<file path="config.mk">
export PLATFORM = ihp-sg13g2
export DESIGN_NAME = mdio_txn_scheduler
export DESIGN_NICKNAME = d
export VERILOG_FILES = /design/src/rtl/mdio_txn_scheduler.sv
export SDC_FILE = /design/constraint.sdc
export NUM_CORES = 1
export LEC_CHECK = 0
export BUFFER_PORTS_ARGS = -buffer_cell sg13g2_buf_1
export CAP_MARGIN = 15
export CORE_ASPECT_RATIO = 0.6
export CORE_MARGIN = 24
export CORE_UTILIZATION = 49
export DETAILED_ROUTE_END_ITERATION = 12
export GPL_ROUTABILITY_DRIVEN = 1
export PLACE_DENSITY_LB_ADDON = 0.1
export SYNTH_ARGS = -nofsm -noshare
export SYNTH_HDL_FRONTEND = slang
export SYNTH_SLANG_ARGS = --single-unit
</file>
<file path="constraint.sdc">
create_clock -name clk_i -period 3.08 [get_ports clk_i]
set_clock_uncertainty 0.05 [all_clocks]
set_input_delay 0.308 -clock clk_i [delete_from_list [all_inputs] [get_ports clk_i]]
set_output_delay 0.308 -clock clk_i [all_outputs]
set_load 0.1 [all_outputs]
</file>
<file path="src/rtl/mdio_txn_scheduler.sv">
// Round-robin scheduler that shares one MDIO controller between NREQ requesters.
// It runs one Clause-22 frame at a time and returns read data or a timeout error.
module mdio_txn_scheduler #(
    parameter int NREQ         = 4,
    parameter int FRAME_CLKS   = 128,
    parameter int TIMEOUT_CLKS = 256,
    parameter int GAP_CLKS     = 8
) (
    input  logic                 clk_i,
    input  logic                 reset_i,
    input  logic [NREQ-1:0]      req_valid_i,
    input  logic [NREQ-1:0]      req_write_i,
    input  logic [5*NREQ-1:0]    req_phyad_i,
    input  logic [5*NREQ-1:0]    req_regad_i,
    input  logic [16*NREQ-1:0]   req_wdata_i,
    output logic [NREQ-1:0]      req_ready_o,
    output logic [NREQ-1:0]      rsp_valid_o,
    output logic [15:0]          rsp_rdata_o,
    output logic                 rsp_err_o,
    output logic                 busy_o,
    output logic                 mdio_start_o,
    output logic [31:0]          t_data_o,
    input  logic [15:0]          rd_data_i,
    input  logic                 data_rdy_i
);
    localparam int MAX_FT = (FRAME_CLKS > TIMEOUT_CLKS) ? FRAME_CLKS : TIMEOUT_CLKS;
    localparam int MAXC   = (MAX_FT > GAP_CLKS) ? MAX_FT : GAP_CLKS;
    localparam int CW     = $clog2(MAXC + 1);
    localparam int PW     = (NREQ > 1) ? $clog2(NREQ) : 1;

    typedef enum logic [2:0] {IDLE, LAUNCH, WAIT_WR, WAIT_RD, RESP, GAP} state_e;

    state_e                   state_q;
    logic [PW-1:0]            rr_q;
    logic [PW-1:0]            win_d;
    logic                     grant_d;
    logic                     wr_q;
    logic [4:0]               phy_q, reg_q;
    logic [15:0]              wdata_q;
    logic [CW-1:0]            cnt_q, cnt_inc;
    logic [NREQ-1:0][4:0]     phy_arr, reg_arr;
    logic [NREQ-1:0][15:0]    wdata_arr;

    assign phy_arr   = req_phyad_i;
    assign reg_arr   = req_regad_i;
    assign wdata_arr = req_wdata_i;

    // Scan starts just past the last winner, so the previous winner is tried last.
    always_comb begin
        logic [PW-1:0] idx;
        win_d   = rr_q;
        grant_d = 1'b0;
        idx     = '0;
        for (int k = 1; k <= NREQ; k++) begin
            idx = PW'((int'(rr_q) + k) % NREQ);
            if (!grant_d && req_valid_i[idx]) begin
                grant_d = 1'b1;
                win_d   = idx;
            end
        end
    end

    // Acceptance is signalled in the same cycle the request fields are sampled.
    assign req_ready_o = (state_q == IDLE && grant_d && !reset_i) ? (NREQ'(1) << win_d) : '0;
    assign busy_o      = (state_q != IDLE);
    assign cnt_inc     = (cnt_q == '1) ? cnt_q : cnt_q + 1'b1;

    always_ff @(posedge clk_i or posedge reset_i) begin
        if (reset_i) begin
            state_q      <= IDLE;
            rr_q         <= PW'(NREQ - 1);
            wr_q         <= 1'b0;
            phy_q        <= '0;
            reg_q        <= '0;
            wdata_q      <= '0;
            cnt_q        <= '0;
            rsp_valid_o  <= '0;
            rsp_rdata_o  <= '0;
            rsp_err_o    <= 1'b0;
            mdio_start_o <= 1'b0;
            t_data_o     <= '0;
        end else begin
            rsp_valid_o <= '0;
            rsp_rdata_o <= '0;
            rsp_err_o   <= 1'b0;
            case (state_q)
                IDLE: begin
                    if (grant_d) begin
                        wr_q    <= req_write_i[win_d];
                        phy_q   <= phy_arr[win_d];
                        reg_q   <= reg_arr[win_d];
                        wdata_q <= wdata_arr[win_d];
                        rr_q    <= win_d;
                        state_q <= LAUNCH;
                    end
                end
                LAUNCH: begin
                    t_data_o     <= {2'b01, (wr_q ? 2'b01 : 2'b10), phy_q, reg_q,
                                     (wr_q ? 2'b10 : 2'b00), (wr_q ? wdata_q : 16'h0000)};
                    mdio_start_o <= 1'b1;
                    cnt_q        <= '0;
                    state_q      <= wr_q ? WAIT_WR : WAIT_RD;
                end
                WAIT_WR: begin
                    cnt_q <= cnt_inc;
                    if (cnt_q == CW'(FRAME_CLKS - 1)) begin
                        mdio_start_o <= 1'b0;
                        rsp_valid_o  <= NREQ'(1) << rr_q;
                        state_q      <= RESP;
                    end
                end
                WAIT_RD: begin
                    cnt_q <= cnt_inc;
                    // Data arriving on the expiry cycle still counts as a good read.
                    if (data_rdy_i) begin
                        mdio_start_o <= 1'b0;
                        rsp_valid_o  <= NREQ'(1) << rr_q;
                        rsp_rdata_o  <= rd_data_i;
                        state_q      <= RESP;
                    end else if (cnt_q == CW'(TIMEOUT_CLKS - 1)) begin
                        mdio_start_o <= 1'b0;
                        rsp_valid_o  <= NREQ'(1) << rr_q;
                        rsp_err_o    <= 1'b1;
                        state_q      <= RESP;
                    end
                end
                RESP: begin
                    cnt_q   <= '0;
                    state_q <= GAP;
                end
                GAP: begin
                    cnt_q <= cnt_inc;
                    if (cnt_q == CW'(GAP_CLKS - 1)) state_q <= IDLE;
                end
                default: state_q <= IDLE;
            endcase
        end
    end
endmodule

</file>
==> results of run 1 <==
## report_power, final
group | internal [mW] | switching, mW
Combinational | 0.544 | 1.53
Sequential | 2.22 | 0.152
Clock | 0.781 | 0.361
## critical path, delay by kind of cell (launching register included)
kind	cells	cell delay, ns
simple gates	5	0.75
flops	1	0.23
buf+inv	1	0.38
## through the flow
| stage | instances | cell area, um2 |
|---|---|---|
| 3_3_place_gp | 724 | 10010 |
| 4_1_cts | 745 | 10780 |
| 5_1_grt | 745 | 10780 |
| 6_report | 745 | 10780 |
| 3_5_place_dp | 724 | 10010 |
| 2_1_floorplan | 524 | 8684 |
## cells in the mapped netlist
| cell type | instances | share of area, % |
|---|---|---|
| nor3_1 | 13 | 1.4 |
| a21o_1 | 4 | 0.59 |
| a221oi_1 | 55 | 9.2 |
| a21oi_2 | 1 | 0.17 |
| nand2b_1 | 6 | 0.63 |
| nor2b_1 | 28 | 2.9 |
| buf_1 | 23 | 1.9 |
| or2_1 | 3 | 0.31 |
| dfrbpq_1 | 92 | 52 |
| nor4_1 | 5 | 0.63 |
| tielo | 1 | 0.084 |
| buf_8 | 4 | 1.1 |
| nand3b_1 | 1 | 0.15 |
| nand4_1 | 1 | 0.13 |
| xnor2_1 | 3 | 0.50 |
| or4_1 | 2 | 0.33 |
| o21ai_1 | 34 | 3.6 |
| nor4_2 | 1 | 0.25 |
| nand2_1 | 53 | 4.4 |
| a21oi_1 | 8 | 0.84 |
| and3_1 | 1 | 0.15 |
| mux2_1 | 31 | 6.5 |
| and3_2 | 1 | 0.15 |
| and2_1 | 19 | 2.0 |
| buf_4 | 6 | 1.0 |
| a22oi_1 | 1 | 0.13 |
| inv_1 | 92 | 5.8 |
| or3_1 | 2 | 0.29 |
| buf_2 | 11 | 1.2 |
| nor2_1 | 16 | 1.3 |
| nand3_1 | 5 | 0.52 |
## metal layers
layer | track usage [%] | wire (um) | up-vias
Metal5 | 0 | 0 | -
Metal4 | 0 | 349 | 0
Metal3 | 15.42 | 10470 | 59
Metal2 | 20.44 | 10920 | 2037
Metal1 | - | - | 2262
## final cells by class
class                   count  area [um2]
clock buffers              17       749.3
clock inverters             4       21.77
fillers                   881        6064
inverters                  92       500.8
multi-input cells         294        3213
flip-flops and latches     92        4507
tie cells                   2       14.52
repair buffers            244        1771
## worst paths after layout
path                       cells past startpoint               to  slack [ns]          start
setup / recovery                               6   req_ready_o[2]        1.06     state_q[2]
hold / removal                                 2  rsp_rdata_o[15]        0.10  rd_data_i[15]
setup reg to reg                               8      wdata_q[14]        1.13        rr_q[0]
hold reg to reg                                2     t_data_o[12]        0.23   t_data_o[12]
max in group asynchronous                      5   rsp_rdata_o[1]        1.94        reset_i
min in group asynchronous                      3     t_data_o[19]        0.51        reset_i
## cell families after synthesis
logic type      share of synthesized area, %
buf+inv                                10.94
mux                                    6.483
xor+xnor                              0.5019
simple gates                           15.58
compound gates                         14.47
flops                                  51.95
other cells                          0.08365
## state kept, by name, indices dropped and copies added, names as in the netlist, 2 cells and up
register	cells
cnt_q	9
phy_q	5
reg_q	5
rr_q	2
rsp_rdata_o	16
rsp_valid_o	4
state_q	3
t_data_o	29
wdata_q	16
==> summary by stage, run 1 <==
Status
The flow ran to the end, but the final reports show violations. The final reports fail on fanout limit.

Clock network
At the later pin of the worst-skew pair, clock insertion delay measures 0.30 ns. The number of setup buffers added after CTS is 0. The H-tree was split into 4 levels.

The clock net in this run drives a total of 92 sinks. The cell at the root of the clock tree is buf_8. The clock tree buffer depth is 2. The TritonCTS clock tree is built. The number of instances resized during post-cts repair is 0. Buffers inserted to repair hold after CTS numbered 0.

The number of buffers added by the clock tree synthesis step is 17. After clock tree synthesis, the clock-pin slew on the worst setup and hold paths is 0.03 ns.

GRT
Across every metal layer, demand over resource in global routing totals 8.820%. The overflow left after global routing is 0. The first global-routing pass estimated 32750 um of wire.

The number of antenna violations at the first check in global routing is 0. Entering global routing, the biggest net connects 17 pins. The number of global-route vias before repair is 4752.

Setup path
Of all nets on the critical path, the largest fanout is 8. The signal on the critical path passes through nor2_1 -> nand2b_1 -> or2_1 -> or3_1 -> nor3_1 -> buf_1. The maximum cell stage delay along the critical path is 0.38 ns.

The data arrival time at the worst-slack endpoint is 1.66 ns. The critical path class is reg2out. The data required time at the worst endpoint is 2.72 ns. STA classifies the critical path endpoint as an output port. The type of origin of the critical path is a flop. The largest individual stage delay along the critical path comes from the cell buf_1.

Floorplanning
The die is 219.8 um wide. The floorplan core area is 16840 um2. Once the floorplan was initialized, standard cells occupied 51.52% of the core. The die covers 33200 um2. 190 I/O pins were placed.

The die height is 151.1 um. After floorplanning, the core was divided into 26 placement rows. The flow inserted 0 tap cells.

Final layout
The share of the core filled with cells is 63.99%. The net count of the finished layout is 874. The area growth from synthesis to layout is 24.22%. The count of inserted antenna diode cells is 0. Leaving out fill and tap cells, the most frequent cells in the layout are 244 x buf_1, 96 x inv_1, 92 x dfrbpq_1.

The library cell used most frequently in the layout, excluding fill and tap cells, is buf_1. Cells with a size suffix above 1 make up 2.685% of the layout.

Power and ir drop
The power density normalized to cell area is 519.2 nW/um2. The leakage component of the power is 442.2 nW. Across the VDD grid, the largest voltage drop is 18.34 mV.

The total power draw is 5.596 mW.

Place
Routability-driven placement finished with a final weighted congestion of 0.5922. The wire-length estimate of the detail-placed layout is 18440 um. The placement-stage worst setup slack is 1.024 ns.

The count of input and output buffers is 187.

Drt
The first detailed-routing pass took 4 iterations. The number of remaining DRC errors is 0. The routed via count divided by cell count is 5.850. After detailed routing, the average wire length per cell comes to 29.17 um. The number of routed nets with antenna violations is 0. The violation count after the first detailed-routing iteration is 277.

The total wire length after detailed routing is 21730 um. The routed via count is 4358.

Hold path
In this run the worst hold path is classified as in2reg.

Timing
The final sum of negative setup slack is 0 ns. The max-fanout violation count is 1. The final critical delay including setup and external delays is 2.021 ns.

Hold is met by 0.1024 ns. The max-slew headroom at the worst pin is 81.93%. The count of final max-slew check failures came to 0. At the pin with the least slew margin, the transition time is 0.4530 ns. The highest attainable clock frequency is 494.7 MHz.

Of the available clock period, the critical path in the final layout requires 65.63%. Setup repair after global routing left no endpoint under its margin. Setup violations remaining at the end of the flow were counted as 0.

The number of hold-slack violations in the final timing report is 0. The setup slack after layout is 1.059 ns.

Logic synthesis
Sequential cells were found to cover 51.95% of the synthesized design area. The gate count of the mapped netlist is 523. The total standard cell area after synthesis is 8676 um2. The total number of yosys warnings is 1. The mean area per synthesized cell is 16.59 um2. The synthesis-stage register bit count is 92. The number of library cell types mapped by synthesis is 31.

Job
The tool flagged a number of max-cap violations equal to 0.
Note: power is estimated with default switching activity, not from simulation.
==> run 2: changes to the inputs <==
- ABC_AREA: not set -> 1
- clock period: 3.08 -> 1.9 ns (I/O delays scaled with it)
==> summary by stage, run 2 <==
Clock network
In this run, CTS created clock tree buffers numbering 17. For the worst-skew pair, the clock arrives at the later sink with an insertion delay of 0.29 ns. The deepest level of the CTS H-tree is 4.

In this run the deepest clock path goes through 2 buffers. After clock tree synthesis, the clock-pin slew on the worst setup and hold paths is 0.03 ns. The clock drives 92 sinks. The TritonCTS clock tree is built.

The cell at the root of the clock tree is buf_8.

Drt
After detailed routing, the average wire length per cell comes to 27.70 um. The routed wire length on Metal3 is 10700 um. The routed layout has 4966 vias.

For this run, design rule violations remaining after detail routing come to 0. The length of routed wiring on Metal2 is 12510 um. For this block, the initial DRC count from the detailed router was 374.

In this run the remaining antenna-violating nets after routing total 0. The first detailed-routing pass ran for 5 iterations. The final layout contains routed wiring with a total length of 24100 um.

In the detailed route, the total length drawn on Metal4 is 844 um. The routed via count divided by cell count is 5.708.

Setup path
Grouping stages by cell kind, the critical path spends the most delay in simple AND/OR/NAND/NOR gates. The critical path class is reg2out. Walking the worst path, the cells encountered are buf_8 -> xnor2_1 -> nor2_2 -> nor2_2 -> nand2_2 -> nand3_1 -> nand3_1 -> buf_2 -> buf_8 -> nor3_2 -> buf_8.

Among all stages on the critical path, the largest delay is contributed by dfrbpq_2. The sum of buffers and inverters on the critical path is 4. The cell that appears most often on the critical path is buf_8.

STA classifies the critical path startpoint as a flop. The data required time at the worst endpoint is 1.66 ns. The largest single stage delay on the critical path is 0.23 ns. For the worst setup path, the data arrival time is 1.61 ns. Along the worst path, the maximum fanout reaches 5. The kind of capture point of the worst setup path is an output port.

GRT
The number of antenna violations at the first check in global routing came to 0. The overflow left after global routing is 0. The first global-routing pass estimated 35700 um of wire. The global-route usage over all layers is 9.153%. The number of global-route vias before repair was 5007.

The largest net degree at the start of global routing is 17.

Timing
Measured against its own limit, the worst slew margin works out to 81.50%. Setup slack closes at 0.05368 ns. The count of final max-slew check failures is 0. Setup repair after global routing could not meet its margin everywhere.

For the finished layout, the period the worst path requires is 1.846 ns. At the pin with the least slew margin, the transition time is 0.4638 ns. The highest attainable clock frequency is 541.6 MHz. Final hold analysis gives a worst-case slack of 0.09175 ns. After routing, the total negative slack on setup checks comes to 0 ns. The number of endpoints failing setup at the final stage is 0. The max-fanout violation count was 1.

Of the available clock period, the critical path in the final layout requires 97.18%. The number of hold-slack violations in the final timing report is 0.

Final layout
The area growth from synthesis to layout is 29.16%. The finished layout holds 870 standard cells, fillers aside. The number of antenna diodes in the final layout is 0. The share of the core filled with cells is 65.76%. The register with the most flip-flops in the final layout is t_data_o. The register with the most flip-flops in the layout has 29 of them. Leaving out fill and tap cells, the most frequent cell in the layout is buf_1. The post-route cell area is 11860 um2. The largest registers in the layout are t_data_o (29), rsp_rdata_o (16), wdata_q (16). Of the cells placed in the final design, the portion with a size suffix greater than 1 is 13.45%.

The number of nets in the layout is 999. The library cells used most frequently in the layout, excluding fill and tap cells, are 238 x buf_1, 106 x nand2_1, 93 x nand3_1.

Logic synthesis
A synthesized cell averages 15.22 um2. The portion of synthesized cell area occupied by the leading cell type is 49.10%. By area the synthesized netlist is led by dfrbpq_1 49%, nand3_1 9.2%, nand2_1 8.5%. The register area share after synthesis is 49.10%.

The number of library cell types mapped by synthesis is 32. The most frequent cell after synthesis is nand2_1. By count the netlist is led by 108 x nand2_1, 93 x nand3_1, 92 x dfrbpq_1. In the synthesized netlist the dominant register cell turns out to be dfrbpq_1.

The gate count of the mapped netlist is 603. After synthesis the netlist holds a flip-flop and latch count of 92. The largest area contributor in the netlist is dfrbpq_1. The synthesized netlist devotes 32.58% of its cell area to simple gates. The xor/xnor share of the synthesized area is 0.6325%. By area, the combinational part of the netlist is dominated by simple AND/OR/NAND/NOR gates. In the synthesized netlist, mux cells make up 0% of the area. The total number of yosys warnings is 1. The synthesized netlist devotes 8.163% of its cell area to compound gates. The total standard cell area after synthesis is 9179 um2.

Power and ir drop
The register share of total power is 31.2%. In this run the power spent charging and discharging nets is 5.194 mW. Of the total power, the share spent switching nets is 42.25%.

For this design the static power due to leakage is 465.7 nW. The internal portion of total power is 7.098 mW. The total power draw is 12.29 mW. The logic gate share of total power is 53.6%. For this design the ratio of total power to cell area is 1037 nW/um2. The clock network power share is 15.2%.

VDD sags by at most 17.15 mV.

Floorplanning
The top-level port count is 190. The floorplan core area is 18030 um2. After floorplanning, the core was divided into 27 placement rows. The initial core utilization is 50.92%. The number of tap cells inserted is 0.

The die is 154.0 um tall. The die is 224.7 um wide. The floorplan step defined a die boundary enclosing 34610 um2.

Place
Counting tap cells, the placed design contains a total of 815 instances. The cell area after placement is 10580 um2. The global placement routability congestion is 0.6051.

The HPWL reported at the end of detailed placement is 19510 um. In this run the tool buffered the top-level ports with 187 buffer cells. OpenSTA, run right after detailed placement, puts the worst setup slack at -0.002497 ns.

Hold path
The path class of the tightest hold or removal check is in2async.

Status
The checks that failed: fanout limit. The run finished, with violations left.

Job
The number of maximum-capacitance constraint violations is 0.
-- run 2: power groups by stage --
| stage | registers, mW | clock network (mW) | logic (mW) |
|---|---|---|---|
| 5_1_grt | 3.88 | 1.97 | 7.19 |
| 6_report | 3.83 | 1.87 | 6.59 |
| 3_5_place_dp | 3.86 | 0 | 6.18 |
| 3_3_place_gp | 3.84 | 0 | 6.04 |
| 2_1_floorplan | 4.85 | 0 | 4.35 |
| 4_1_cts | 3.84 | 1.89 | 6.34 |
-- run 2: repair_timing --
item,CTS,global route
hold endpoints to repair,17,0
hold buffers,17,0
endpoints found under the setup margin,4,23
setup buffers,5,12
resized for setup,7,17
pin swaps,1,11
-- run 2: final timing paths --
kind / endpoint / from / cells past startpoint / slack [ns]
worst max-delay path: req_ready_o[0] / rr_q[0] / 11 / 0.05
min in group clk_i: reg_q[3] / req_regad_i[8] / 5 / 0.11
worst min register to register: t_data_o[30] / t_data_o[30] / 1 / 0.23
worst min-delay path: cnt_q[4] / reset_i / 2 / 0.09
worst max register to register: wdata_q[3] / rr_q[0] / 14 / 0.13
max in group asynchronous: wdata_q[3] / reset_i / 5 / 0.92
-- run 2: kinds of logic (layout without fill, tap and decap cells) --
kind of cell              after synthesis  after routing
xor gates and xnor gates                4              4
buffers and inverters                  94            360
AOI/OAI and AO/OA                      74             74
other                                   1              2
DFF                                    92             92
and+or+nand+nor                       338            338
-- run 2: layout make-up --
type | instances | area (um2)
clock buffer | 17 | 749.3
clock inverter | 4 | 21.77
fill | 926 | 6173
inverter | 56 | 319.3
multi-input combinational | 416 | 3852
sequential | 92 | 4511
tie | 2 | 14.52
timing repair buffer | 283 | 2388
-- run 2: worst register-to-register path, stage delays in order (launching register included) --
cell and delay, ns:
dfrbpq_2 0.23, buf_8 0.10, xnor2_1 0.17, nor2_2 0.07
nor2_2 0.08, nand2_2 0.06, nand3_1 0.07, nand3_1 0.11
buf_1 0.12, nor2_2 0.19, buf_4 0.19, nand2_1 0.08
nand3_1 0.05, nor2b_1 0.05, nor2b_2 0.05
-- run 2: per-layer routing --
layer   up-vias  share of wire [%]  global-route usage, %
Metal5        -               0.15                      0
Metal4        3                3.5                0.02552
Metal3      168                 44                  14.61
Metal2     2243                 52                  22.94
Metal1     2552                  -                      -
==> run 3: changes to the inputs <==
- CORE_UTILIZATION: 49 -> 50
- PLACE_DENSITY: not set -> 0.8
- PLACE_DENSITY_LB_ADDON: 0.1 -> not set
==> summary by stage, run 3 (synthesis results as in run 2) <==
Floorplanning
For this configuration, the core starts out at a cell density of 51.48%. The floorplan has 27 rows. The die is 222.9 um wide. For this floorplan the total number of well-tap instances is 0. After floorplanning, the core was sized to cover 17830 um2.

The full die area is 34100 um2. The die is 153.0 um tall. The top-level port count is 190.

Clock network
The clock slew seen by the registers of the worst setup and hold paths is 0.03 ns. TritonCTS created 17 clock buffers. The cell at the root of the clock tree is buf_8. No sink is reached through more buffers than the 2 on the longest clock path. The number of sinks on the clock net is 92.

The worst-skew pair later-pin latency is 0.30 ns. The TritonCTS clock tree is built. The deepest level of the CTS H-tree is 4.

Setup path
Traced cell by cell, the critical path runs through buf_8 -> inv_4 -> nor2_2 -> nor3_2 -> nor2_2 -> a21oi_2 -> xnor2_1 -> buf_2 -> nor3_2 -> buf_8. The largest single stage delay on the critical path is 0.20 ns. Along the worst path, the maximum fanout reaches 8. STA classifies the critical path startpoint as a flop. The worst register-to-register path has a setup slack of 0.15 ns.

Together, buffers and inverters on the worst path number 4. The critical path class is reg2out. On the critical path the largest part of the delay comes from buffers and inverters. The startpoint identified for the worst register-to-register timing path is rr_q[0].

Data arrives at the worst endpoint at 1.54 ns. Data on the critical path is required at its endpoint by 1.66 ns. The library cell contributing the largest single delay on the critical path is dfrbpq_2.

The kind of capture point of the worst setup path is an output port. For the worst flop-to-flop path, the logic depth is 14. The endpoint identified for the worst register-to-register timing path is wdata_q[4].

Final layout
In the final design database the tool counted 1000 nets. The register with the most flip-flops in the layout has 29 of them. The largest register by flop count is t_data_o. The commonest non-fill, non-tap cell in the layout is buf_1. In the final layout, the share of cells above drive strength 1 is 12.63%. The number of standard cells in the final layout excluding fillers is 871. Relative to the synthesized area, the layout overhead comes to 28.82%.

In the layout the commonest cells are 243 x buf_1, 107 x nand2_1, 93 x nand3_1. The largest registers in the layout are t_data_o (29), rsp_rdata_o (16), wdata_q (16). After routing the design area is 11820 um2.

In the final layout, the multi-input gates occupy 3845 um2. The layout has 879 filler cells. The register area is 4511 um2. The repair_antennas step left the layout with diodes totalling 0. The share of the core filled with cells is 66.31%.

Place
After detailed placement, the total cell area comes to 10670 um2. Once placement completed, the tool counted placed cells totaling 826. Detailed placement finished with a half-perimeter wire length of 19760 um. Routability-driven placement finished with a final weighted congestion of 0.5787. The count of input and output buffers is 187.

GRT
The global-route usage over all layers is 9.328%. Global routing used 23.76% of the available Metal2 tracks. In the global route stage, Metal3 resource usage came out at 14.16%. The largest net degree at the start of global routing is 17. The number of global-route vias before repair is 5139.

The number of antenna violations at the first check in global routing is 0. The first global-routing pass estimated 36170 um of wire. The global routing stage identified its most utilized layer as Metal2. Summed over all layers, the global routing overflow is 0. The Metal4 track demand over resource is 0.3836%.

Timing
Setup repair after global routing left no endpoint under its margin. The final critical delay including setup and external delays is 1.785 ns. In this run the tightest slew margin relative to its limit is 81.38%. The transition time of the tightest slew-check pin is 0.4669 ns. The highest attainable clock frequency is 560.3 MHz. The final sum of negative setup slack is 0 ns. The max-fanout violation count is 1.

Setup violations remaining at the end of the flow were counted as 0. The count of final max-slew check failures is 0. The final cycle utilization of the critical path is 93.93%.

The number of hold-slack violations in the final timing report is 0.

Drt
The first detailed-routing pass ran for 4 iterations. The number of routed nets with antenna violations is 0. Summed over all layers, the routed wires come to 24100 um.

The number of remaining DRC errors is 0. After detailed routing, the average wire length per cell comes to 27.67 um. Using the TritonRoute via totals, the vias-per-cell ratio works out to 5.815. The violation count after the first detailed-routing iteration is 316. Detailed routing inserted a total of 5065 vias.

Hold path
The class of the tightest hold or removal check is in2async.

Status
The final reports fail on fanout limit. The flow ran to the end, but the final reports show violations.

Power and ir drop
The total power draw is 12.24 mW. Summed over all cells, the static leakage comes to 462.1 nW. Across the VDD grid, the largest voltage drop is 28.26 mV. Dividing total power by cell area gives a power density of 1035 nW/um2.

Job
Max-cap violations in this run came to 0.
==> run 3: timing repair <==
action | in CTS | in global routing
setup buffers | 6 | 2
gates resized for setup | 1 | 12
pin swaps | 4 | 7
endpoints found under the hold margin | 17 | 0
endpoints found under the setup margin | 4 | 24
hold buffers | 17 | 0
==> run 3: metrics by stage <==
step	worst slack, ns	hold WS (ns)
2_1_floorplan	0.1101	0.2014
3_3_place_gp	0.2185	0.2227
3_5_place_dp	0.08587	0.2245
4_1_cts	0.01547	0.05868
5_1_grt	0.004813	0.07103
6_report	0.1154	0.1078
==> run 3: per-layer routing <==
metal / part of all wire [%] / wire length [um]
Metal5: 0.062 / 15
Metal4: 4.5 / 1073
Metal3: 42 / 10190
Metal2: 53 / 12820
==> run 3: final cells by class <==
cell class	instances	share of cell area, %
Clock inverter	4	0.1841
Multi-Input combinational cell	416	32.52
Tie cell	2	0.1228
Clock buffer	17	6.337
Timing Repair Buffer	284	20.01
Inverter	56	2.685
Sequential cell	92	38.15
==> run 3: how the worst max path moves through the flow <==
stage / start / to / slack, ns / cells after the start
after floorplan: rr_q[0] / req_ready_o[1] / 0.11 / 9
after global placement: rr_q[0] / phy_q[2] / 0.22 / 14
after detailed placement: rr_q[0] / phy_q[2] / 0.09 / 13
after CTS: rr_q[0] / req_ready_o[3] / 0.02 / 10
after global routing: rr_q[0] / req_ready_o[3] / 0.005 / 10
final: rr_q[0] / req_ready_o[1] / 0.12 / 10
==> run 3: report_power, final <==
part	internal [mW]	switching [mW]
clock network	1.27	0.592
registers	3.64	0.195
logic	2.17	4.38
total	7.07	5.17
==> run 3: worst register-to-register path, delay by kind of cell (launching register included) <==
family                 cells  stage delay (ns)
buffers and inverters      5             0.61
DFF                        1             0.21
and+or+nand+nor            9             0.78
